$ cat src/rtl/chiptune_pkg.sv
// Shared types and constants for the APU register sequencer.
package chiptune_pkg;

  localparam int unsigned REG_COUNT = 16;
  localparam logic [3:0] HDR_NIBBLE = 4'h8;

  typedef struct packed {
    logic [3:0] addr;
    logic [7:0] data;
  } reg_pkt_t;

  typedef enum logic {
    StHdr,
    StDat
  } parse_state_e;

endpackage

$ cat src/rtl/reg_fifo.sv
// Synchronous FIFO of register-write packets; a push on full succeeds only with a same-cycle pop.
module reg_fifo
  import chiptune_pkg::*;
#(
  parameter int unsigned DEPTH = 8
) (
  input  logic       clk,
  input  logic       rst_n,
  input  logic       push_i,
  input  reg_pkt_t   wdata_i,
  input  logic       pop_i,
  output reg_pkt_t   rdata_o,
  output logic       full_o,
  output logic       empty_o,
  output logic [4:0] level_o
);

  localparam int unsigned AW = (DEPTH > 1) ? $clog2(DEPTH) : 1;

  reg_pkt_t        mem_q [DEPTH];
  logic [AW-1:0]   wr_ptr_q, rd_ptr_q;
  logic [4:0]      level_q;
  logic            do_push, do_pop;

  assign full_o  = (level_q == 5'(DEPTH));
  assign empty_o = (level_q == 5'd0);
  assign level_o = level_q;
  assign rdata_o = mem_q[rd_ptr_q];

  assign do_pop  = pop_i && !empty_o;
  assign do_push = push_i && (!full_o || do_pop);

  // Storage carries no reset; occupancy is defined purely by the pointers.
  always_ff @(posedge clk) begin
    if (do_push) begin
      mem_q[wr_ptr_q] <= wdata_i;
    end
  end

  always_ff @(posedge clk) begin
    if (!rst_n) begin
      wr_ptr_q <= '0;
      rd_ptr_q <= '0;
      level_q  <= '0;
    end else begin
      if (do_push) wr_ptr_q <= wr_ptr_q + AW'(1);
      if (do_pop)  rd_ptr_q <= rd_ptr_q + AW'(1);
      unique case ({do_push, do_pop})
        2'b10:   level_q <= level_q + 5'd1;
        2'b01:   level_q <= level_q - 5'd1;
        default: level_q <= level_q;
      endcase
    end
  end

endmodule

$ cat src/rtl/reg_sequencer.sv
// Serial header/data parser feeding a write queue that updates sixteen APU registers.
// Optional REG_SEQ_FRAME_SYNC_EN: hold queued writes until frame_tick, then drain back-to-back.
module reg_sequencer
  import chiptune_pkg::*;
#(
  parameter int unsigned DEPTH   = 8,
  parameter int unsigned TIMEOUT = 4800
) (
  input  logic         clk,
  input  logic         rst_n,
  input  logic [7:0]   rx_data,
  input  logic         rx_valid,
  input  logic         frame_tick,
  output logic [127:0] reg_data,
  output logic [3:0]   reg_event,
  output logic         overflow,
  output logic [4:0]   level
);

  localparam int unsigned TW      = $clog2(TIMEOUT + 1);
  localparam logic [TW-1:0] TmoLast = TW'(TIMEOUT - 1);

  parse_state_e                 state_q, state_d;
  logic [3:0]                   addr_q, addr_d;
  logic [TW-1:0]                tmo_q, tmo_d;
  logic [REG_COUNT-1:0][7:0]    regs_q;
  logic [3:0]                   event_q;
  logic                         ovf_q;

  logic       push, pop, drain_en, full, empty;
  reg_pkt_t   push_pkt, pop_pkt;
  logic [4:0] fifo_level;

  always_comb begin
    state_d = state_q;
    addr_d  = addr_q;
    tmo_d   = tmo_q;
    push    = 1'b0;
    unique case (state_q)
      StHdr: begin
        if (rx_valid && rx_data[7:4] == HDR_NIBBLE) begin
          addr_d  = rx_data[3:0];
          tmo_d   = '0;
          state_d = StDat;
        end
      end
      StDat: begin
        if (rx_valid) begin
          push    = 1'b1;
          state_d = StHdr;
        end else if (tmo_q == TmoLast) begin
          tmo_d   = '0;
          state_d = StHdr;
        end else begin
          tmo_d = tmo_q + TW'(1);
        end
      end
      default: state_d = StHdr;
    endcase
  end

  always_ff @(posedge clk) begin
    if (!rst_n) begin
      state_q <= StHdr;
      addr_q  <= '0;
      tmo_q   <= '0;
    end else begin
      state_q <= state_d;
      addr_q  <= addr_d;
      tmo_q   <= tmo_d;
    end
  end

  assign push_pkt = '{addr: addr_q, data: rx_data};
  assign pop      = drain_en && !empty;

`ifdef REG_SEQ_FRAME_SYNC_EN
  logic drain_q, drain_d, becomes_empty;

  // Level 1 is never full, so a concurrent push is always accepted and keeps the queue non-empty.
  assign becomes_empty = pop && (fifo_level == 5'd1) && !push;

  always_comb begin
    drain_d = drain_q;
    if (frame_tick) begin
      drain_d = 1'b1;
    end else if (empty || becomes_empty) begin
      drain_d = 1'b0;
    end
  end

  always_ff @(posedge clk) begin
    if (!rst_n) drain_q <= 1'b0;
    else        drain_q <= drain_d;
  end

  assign drain_en = drain_q;
`else
  logic unused_frame_tick;
  assign unused_frame_tick = frame_tick;
  assign drain_en          = 1'b1;
`endif

  reg_fifo #(
    .DEPTH (DEPTH)
  ) u_fifo (
    .clk     (clk),
    .rst_n   (rst_n),
    .push_i  (push),
    .wdata_i (push_pkt),
    .pop_i   (pop),
    .rdata_o (pop_pkt),
    .full_o  (full),
    .empty_o (empty),
    .level_o (fifo_level)
  );

  always_ff @(posedge clk) begin
    if (!rst_n) begin
      regs_q  <= '0;
      event_q <= '0;
      ovf_q   <= 1'b0;
    end else begin
      event_q <= '0;
      if (pop) begin
        regs_q[pop_pkt.addr]       <= pop_pkt.data;
        event_q[pop_pkt.addr[3:2]] <= 1'b1;
      end
      if (push && full && !pop) ovf_q <= 1'b1;
    end
  end

  assign reg_data  = regs_q;
  assign reg_event = event_q;
  assign overflow  = ovf_q;
  assign level     = fifo_level;

endmodule

$ cat config.mk
export PLATFORM = ihp-sg13g2
export DESIGN_NAME = reg_sequencer
export DESIGN_NICKNAME = d
export VERILOG_FILES = /design/src/rtl/chiptune_pkg.sv /design/src/rtl/reg_fifo.sv /design/src/rtl/reg_sequencer.sv
export SDC_FILE = /design/constraint.sdc
export NUM_CORES = 1
export LEC_CHECK = 0
export BUFFER_PORTS_ARGS = -buffer_cell sg13g2_buf_1
export CAP_MARGIN = 25
export CORE_MARGIN = 25
export CORE_UTILIZATION = 33
export CTS_CLUSTER_DIAMETER = 50
export DETAILED_ROUTE_END_ITERATION = 8
export PLACE_DENSITY_LB_ADDON = 0.15
export SYNTH_ARGS = -nofsm -noshare
export SYNTH_HDL_FRONTEND = slang
export SYNTH_SLANG_ARGS = --single-unit
export TNS_END_PERCENT = 20
$ cat constraint.sdc
create_clock -name clk -period 1.9 [get_ports clk]
set_input_delay 0.19 -clock clk [delete_from_list [all_inputs] [get_ports clk]]
set_output_delay 0.19 -clock clk [all_outputs]
set_load 0.005 [all_outputs]
# After elaboration in Yosys (flattened, before gate mapping)
# Memory sizes are Yosys's and may differ from the RTL's. A register that Yosys moved wholly into a read port is not among the register bits.
# Index checks and enable logic that the tools add are counted.
# Widths: inputs -> output; s select.
[op_classes]
magnitude_cmp = 4
muxes = 20
addsub = 5
reduce_logical = 14
n_bitwise = 2
eq_ne = 7
[ops]
columns = ["op", "n"]
rows = [
  ["$bwmux 128", 1],
  ["$mux 13", 3],
  ["$demux 8 s4", 1],
  ["$pmux 13 s2", 1],
  ["$add 13x1->13 const B", 1],
  ["$eq 13x13->1 const B", 1],
  ["$pmux 5 s2", 1],
  ["$mux 1", 8],
  ["$mux 8", 1],
  ["$add 3x1->3 const B", 2],
  ["$logic_and 1x1->1", 6],
  ["$mux 3", 2],
  ["$add 5x1->5 const B", 1],
  ["$eq 5x4->1 const B", 1],
  ["$logic_not 5->1", 1],
  ["$lt 4x5->1 const B", 1],
  ["$sub 5x1->5 const B", 1],
  ["$eq 4x4->1 const B", 1],
  ["$ge 4x1->1 const B", 1],
  ["$ne 2x2->1 const B", 2],
  ["$reduce_and 2->1", 2],
  ["$lt 2x3->1 const B", 1],
  ["$demux 1 s2", 1],
  ["$eq 2x1->1 const B", 1],
  ["8 further kinds", 10],
]
[totals]
ramBits = 96
memories = 1
inputBits = 12
register_bits = 162
[memory_table]
columns = ["name", "words", "width", "read_ports", "rd_clocked_by_memory_dff", "write_ports", "line_no", "text"]
rows = [
  ["u_fifo.mem_q", 8, 12, 1, 1, 1, "reg_fifo.sv:20", "reg_pkt_t mem_q [DEPTH];"],
]

# Depth between registers and ports, before layout
# Gate-level depths: netlist (run 1).
[logic_depth]
depth_word = 6
mapped_depth = 9
depth_no_buf = 5

# Hierarchy
# Synthesis (run 1) repeated with hierarchy kept, for this count alone.
[unflattened]
hier_cells = 1030
hier_area_um2 = 21932.4
[modules_own_cells]
columns = ["mod", "seq_area_each_um2", "cells_each", "area_per_inst_um2", "n_inst"]
rows = [
  ["reg_sequencer", 7397.3, 666, 12405.1, 1],
  ["reg_fifo", 5388.8, 364, 9527.3, 1],
]

# Worst setup path before layout (run 1)
# Ideal clock, no wire load.
[synth_path]
path_kind = "reg-to-reg"
startpoint = "reg (tool-made name)"
endpoint = "reg regs_q, in the netlist reg_data[0]"
stages_incl_launch_ff = 9
slack_ns = 0.520
required_time_ns = 1.778
t_arrival_ns = 1.258
synth_period_minus_slack_ns = 1.380
path_cell_list = "dfrbpq_1 > buf_8 > buf_16 > mux4_1 > mux2_2 > buf_4 > nor4_2 > buf_2 > mux2_1"
[synth_rtl]
columns = ["item", "line_no", "text"]
rows = [
  ["end signal, assigned by index", "reg_sequencer.sv:126", "regs_q[pop_pkt.addr] <= pop_pkt.data;"],
  ["end, declared", "reg_sequencer.sv:26", "logic [REG_COUNT-1:0][7:0] regs_q;"],
]

==> results of run 1 <==
==> synth_stat cells, drive strengths merged <==
master  number
a21o         1
a21oi       29
and2       129
and3         4
and4         2
buf         85
dfrbpq     260
inv         11
mux2       228
mux4        22
nand2       41
nand2b      14
nand3       10
nand3b       5
nand4       12
nor2        26
nor2b        2
nor3         7
nor4        14
o21ai       15
or2          3
or3          4
or4          3
tiehi        1
tielo        1
xnor2        6
xor2         3
==> worst min-delay path by stage <==
stage	start	end	slack (ps)
2_1_floorplan	tmo_q[6]$_SDFFE_PN0P_	tmo_q[6]$_SDFFE_PN0P_	280
3_3_place_gp	addr_q[3]$_SDFFE_PN0P_	addr_q[3]$_SDFFE_PN0P_	290
3_5_place_dp	addr_q[3]$_SDFFE_PN0P_	addr_q[3]$_SDFFE_PN0P_	290
4_1_cts	rx_data[0]	addr_q[0]$_SDFFE_PN0P_	60
5_1_grt	rx_data[2]	u_fifo.mem_q[2][2]$_DFFE_PP_	60
6_report	rx_data[0]	addr_q[0]$_SDFFE_PN0P_	80
==> registers in the layout, summed over array words and instances (netlist names), named ones only <==
register         flops
reg_data           128
u_fifo.mem_q        96
tmo_q               13
u_fifo.level_o       5
addr_q               4
reg_event            4
u_fifo.rd_ptr_q      3
u_fifo.wr_ptr_q      3
state_q              1
==> tightest hold or removal path: stages <==
cell     delay [ps]
buf_1            80
nand2_1          40
a21oi_1          50
==> routing by layer <==
layer / wire length [um] / up-vias
Metal4: 303 / 0
Metal5: 0 / -
Metal2: 22700 / 3487
Metal3: 21400 / 40
Metal1: - / 4254
==> power groups by stage <==
| stage | sequential [uW] | combinational [uW] | clock [uW] |
|---|---|---|---|
| detailed placement | 7760 | 1390 | 0 |
| global route | 7710 | 1530 | 7610 |
| finish | 7690 | 1370 | 7280 |
| floorplan | 7730 | 967 | 0 |
| CTS | 7700 | 1390 | 7360 |
| global placement | 7760 | 1390 | 0 |
==> metrics by stage <==
step                      area [um2]  worst slack, ps  hold slack (ps)  setup TNS [ps]  total power, uW
after detailed placement       24900           -0.571              291          -0.571             9150
final                          28200              165             76.0               0            16300
after global placement         24900             9.06              287               0             9140
after CTS                      28100             2.56             64.2               0            16500
after global routing           28200             15.1             61.6               0            16800
after floorplan                23700              520              282               0             8690
==> layout make-up <==
cell class	instances	area share (%)
clock buffer	73	10.7
clock inverter	31	0.778
inverter	11	0.219
multi-input combinational	580	28.9
sequential	260	45.1
tie	261	6.71
timing repair buffer	261	7.50
==> what timing repair did <==
| action | in CTS | in global routing |
|---|---|---|
| pin swaps | 2 | 5 |
| setup endpoints to repair | 2 | 94 |
| endpoints found under the hold margin | 0 | 0 |
| setup buffers | 0 | 6 |
| resized for setup | 0 | 4 |
==> logic make-up (layout without fill, tap and decap cells) <==
family	after synthesis	count (layout)	share of synthesized area (%)
AND/OR/NAND/NOR	276	276	11.9
flip-flops	260	260	58.3
multiplexers	250	250	22.8
buffers and inverters	96	376	4.25
AO/OA/AOI/OAI	45	45	2.08
other	2	261	0.0664
XOR/XNOR	9	9	0.598
==> results.md, run 1 <==
* Combinational Power Share at 8.4%
* Iteration-0 DRC count of the detailed router at 292
* Drt total wl at 44500 um
* Status: complete, no violations
* Clock skew at 13.4 ps
* Tap cells at 0
* Post-CTS Hold Buffers at 0
* # rows at 67
* Multi-input logic area at 8170 um2
* Gr busiest metal: Metal2
* Worst path bufs/invs at 2
* Max-fanout violation count at 0
* FILL cells at 3837
* Fin nets at 1446
* Max Freq at 576 MHz
* Die Y at 307 um
* Worst path max stage delay at 570 ps
* RSZ-0062 raised after global routing: no
* Starting Density at ~34%
* Hold Crit Depth at 3
* Die W at 307 um
* CP startpoint kind: flop
* Routed via count at 7781
* Crit path top cell by count: nand4_1
* DPL Wire Length at between 30000 and 40000 um
* Dpl cells at between 1000 and 1500
* Max Cap Viol at 0
* Die area at 94400 um2
* Clock transition at the registers of the reported paths at ~30 ps
* Clk sinks at 260
* R2R cell count at 7
* Synth top area share at 58.3%
* Final setup violation count at 0
* Fin util at 43.4%
* Worst hold path type: primary input to flop
* Post-Syn Area per Cell at 23.3 um2
* Synth Warn # at 1
* Number of synthesized register bits at 260
* CTS tree: built
* Cell-by-cell trace of the critical path: buf_8 -> buf_1 -> nand2b_1 -> nand4_1 -> and4_2 -> nand4_1 -> mux2_1
* GRT Overall Usage at 6.13%
* Power per cell area at 579 nW/um2
* # diodes at 0
* Sequential fraction of the synthesis area at between 50% and 60%
* Req. time, crit path at roughly 2100 ps
* Levels on crit path at 7
* Synth top area cells: dfrbpq_1 58%, mux2_1 19%, and2_1 5.4%
* Peak VDD IR at ~14 mV
* Metal4 global-route usage at 0%
* Metal3 Track Usage GR at 10.7%
* Fin crit period at 1730 ps
* GRT Residual Overflow at 0
* Leak Pwr at 2.48 uW
* Worst Setup EP: reg_data[56]$_SDFFE_PN0P_
* Internal power at 13300 uW
* CP arrival at just under 2000 ps
* Mapped Cells at 938
* Post-route ant nets at 0
* R2R setup slack at approximately 170 ps
* Number of buffers created by CTS at 59
* GPL Wtd Cong at 0.526
* Drt first pass iters at 4
* Buffer depth of the longest clock path at 3
* Area Overhead vs Synth at 29.2%
* Post-route insts no fill at 1477
* Switching Share at 18.4%
* Synth cell types at 37
* Crit. End Element: flop
* Clk pwr share at 44.5%
* Metal2 Use GR at 14.2%
* Io pins at 150
* Port bufs at 147
* P_sw at 3000 uW
* Worst-Margin Slew at around 660 ps
* Synth Cell Area at 21800 um2
* Reg power frac at 47.1%
* Root buf cell: buf_8
* Share of layout cells above drive strength 1 at 10.2%
* Setup CP Type: flop to flop
* Pin count of the biggest net entering global routing at 9
* RR Endpoint: reg_data[56]$_SDFFE_PN0P_
* Final hold vios at 0
* Post-route DRC at 0
* Final period utilization at between 90% and 100%
* Family with the most delay on the worst path: simple AND/OR/NAND/NOR gates
* Slew HR at about three quarters
* Synth area leader: dfrbpq_1
* Most common cell after layout, fill and taps aside: tiehi
* Avg WL per Cell at 30.1 um
* Seq. cell area at between 10000 and 15000 um2
* Vias in the first global route at 8636
* Vias/cell at around 5.3
* Worst-path fanout max at 8
* Skew-Pair Late Insertion Delay at 330 ps
* Most frequent cells in the layout: 260 x tiehi, 259 x dfrbpq_1, 227 x mux2_1
* Worst path slowest cell: nand4_1
* Initial antenna violation count at 0
* H-tree levels at 3
* Global-route wire length before repair at 65500 um
* Max-slew violations at 0
* Core Area at 65000 um2
Power figures use the tool's default switching activity.
==> inputs of run 2 (changes only) <==
--- a/config.mk
+++ b/config.mk
@@ -5,12 +5,12 @@
 export SDC_FILE = /design/constraint.sdc
 export NUM_CORES = 1
 export LEC_CHECK = 0
-export BUFFER_PORTS_ARGS = -buffer_cell sg13g2_buf_1
 export CAP_MARGIN = 25
 export CORE_MARGIN = 25
-export CORE_UTILIZATION = 33
+export CORE_UTILIZATION = 40
 export CTS_CLUSTER_DIAMETER = 50
 export DETAILED_ROUTE_END_ITERATION = 8
+export DONT_BUFFER_PORTS = 1
 export PLACE_DENSITY_LB_ADDON = 0.15
 export SYNTH_ARGS = -nofsm -noshare
 export SYNTH_HDL_FRONTEND = slang
==> run 2 against run 1 <==
Compared with the run above: sequential power hardly changed; critical path depth did not move; register-to-register slack worse by 80 ps; utilization grew 6.2 points; critical endpoint is now reg_data[104]$_SDFFE_PN0P_; largest cell class unchanged; largest power group unchanged.
==> results.md, run 2 (synthesis results as in run 1) <==
* Status: complete, no violations
* Die Y at 284 um (-7.7%)
* Pre-CTS setup slack at 45.3 ps (+45.8 ps)
* Avg WL per Cell at 32.4 um (+7.7%)
* Power per cell area at 582 nW/um2 (+0.51%)
* Worst-Margin Slew at 764 ps (+100 ps)
* Global-route wire length before repair at 61500 um (-6.2%)
* Post-route ant nets at 0 (unchanged)
* Number of buffers created by CTS at 52 (-12%)
* CTS tree: built
* Req. time, crit path at 2100 ps (about the same)
* H-tree levels at 3 (unchanged)
* Max reg flops at 128 (unchanged)
* Max-slew violations at 0 (unchanged)
* Clock skew at 12.8 ps (-0.600 ps)
* DPL Wire Length at 30400 um (-8.6%)
* Setup tns final at 0 ps (unchanged)
* R2R setup slack at 80 ps (-80 ps)
* Max Freq at 551 MHz (-4.5%)
* Most frequent cells in the layout: 260 x dfrbpq_1, 260 x tiehi, 227 x mux2_1
* Worst Setup EP: reg_data[104]$_SDFFE_PN0P_
* Port bufs at 0 (-100%)
* Vias in the first global route at 7853 (-9.1%)
* Max Used Layer: Metal4
* Crit. End Element: flop
* RR Endpoint: reg_data[104]$_SDFFE_PN0P_
* Root buf cell: buf_8
* CP startpoint kind: flop
* Multi-input logic area at 8170 um2 (about the same)
* Max-fanout violation count at 0 (unchanged)
* Metal3 wire len at 19200 um (-10%)
* Tap cells at 0 (unchanged)
* Drt total wl at 42000 um (-5.5%)
* Clock transition at the registers of the reported paths at 30 ps (about the same)
* Iteration-0 DRC count of the detailed router at 269 (-7.9%)
* Worst hold start: rst_n
* Wl on Metal2 at 22500 um (-0.87%)
* Fin crit period at 1820 ps (+80.8 ps)
* Final worst slack at 84.3 ps (-80.8 ps)
* Final hold slack at 78.1 ps (+2.08 ps)
* Starting Density at 40.7% (+7.1 points)
* Final period utilization at 95.6% (+4.3 points)
* GRT Overall Usage at 6.75% (+0.61 points)
* Fin nets at 1278 (-12%)
* Area Overhead vs Synth at 21.9%
* Io pins at 150 (unchanged)
* Seq. cell area at 12700 um2 (about the same)
* # rows at 61 (-9.0%)
* Vias/cell at 5.53 (+5.0%)
* GRT Residual Overflow at 0 (unchanged)
* GPL Wtd Cong at 0.535 (+1.7%)
* Setup CP Type: flop to flop
* Core Area at 53700 um2 (-17%)
* Leak Pwr at 1.87 uW (-25%)
* Initial antenna violation count at 0 (unchanged)
* Clk sinks at 260 (unchanged)
* FILL cells at 2925 (-24%)
* Routed via count at 7173 (-7.8%)
* Die area at 80500 um2 (-15%)
* Buffer depth of the longest clock path at 3 (unchanged)
* Slew HR at 69.5% (-4.0 points)
* Skew-Pair Late Insertion Delay at 320 ps (about the same)
* Share of layout cells above drive strength 1 at 9.95% (-0.21 points)
* Metal4 wire length at 292 um (-3.6%)
* # diodes at 0 (unchanged)
* Max Cap Viol at 0 (unchanged)
* Final setup violation count at 0 (unchanged)
* R2R cell count at 7 (unchanged)
* Drt first pass iters at 4 (unchanged)
* Worst hold path type: primary input to flop
* CP arrival at 2010 ps (+70 ps)
* Post-route DRC at 0 (unchanged)
* Pin count of the biggest net entering global routing at 136 (+127)
* RSZ-0062 raised after global routing: yes
* Final hold vios at 0 (unchanged)
* Die W at 284 um (-7.7%)
* Worst-path fanout max at 8 (unchanged)
* Peak VDD IR at 7.20 mV (-48%)
## run 2: cell count changes in the layout (fill, tap and decap cells not counted), sizes merged
cell	previous run	this run
buf	334	158
inv	42	30
dlygate4sd3	0	8
## run 2: layer usage
metal / vias to the layer above / GRT usage [%]
Metal1: 3909 / -
Metal2: 3219 / 16.4
Metal3: 45 / 11.1
Metal4: 0 / 0
Metal5: - / 0
## run 2: worst min-delay path by stage
stage	end	slack, ps	cells past startpoint
final	u_fifo.level_o[4]$_SDFFE_PN0P_	80	2
after global routing	tmo_q[11]$_SDFFE_PN0P_	100	3
after CTS	tmo_q[10]$_SDFFE_PN0P_	80	3
after detailed placement	addr_q[1]$_SDFFE_PN0P_	290	2
after global placement	addr_q[2]$_SDFFE_PN0P_	280	2
after floorplan	tmo_q[6]$_SDFFE_PN0P_	280	2
## run 2: metrics by stage
stage	total power, uW	std cells	util (%)	area (um2)
6_report	15500	1297	49.6	26600
5_1_grt	15900	1297	49.6	26600
4_1_cts	15600	1292	49.5	26600
3_5_place_dp	9030	1199	44.0	23600
3_3_place_gp	9030	1199	44.0	23600
2_1_floorplan	8690	1197	-	23700
## run 2: cell type report
class                           instances  area share [%]
Clock buffer                           66            10.1
Clock inverter                         19           0.511
Inverter                               11           0.232
Multi-Input combinational cell        580            30.7
Sequential cell                       260            47.8
Tie cell                              261            7.11
Timing Repair Buffer                  100            3.54
## run 2: power by group
part	total (uW)	internal, uW	switching, uW
sequential	7720	7620	97.9
combinational	1270	574	694
clock	6510	4540	1970
total	15500	12700	2760
## run 2: worst max-delay path: stages, from the launching register on
cell and delay, ps:
dfrbpq_1 180, buf_8 100, buf_1 130, mux4_1 210, nand3_1 110, nand2_2 80, nand4_1 620, mux2_1 260
## run 2: what timing repair did
action	4_1_cts	5_1_grt
resized for setup	0	2
setup endpoints to repair	0	24
hold endpoints to repair	68	0
hold buffers	8	0
setup buffers	0	1
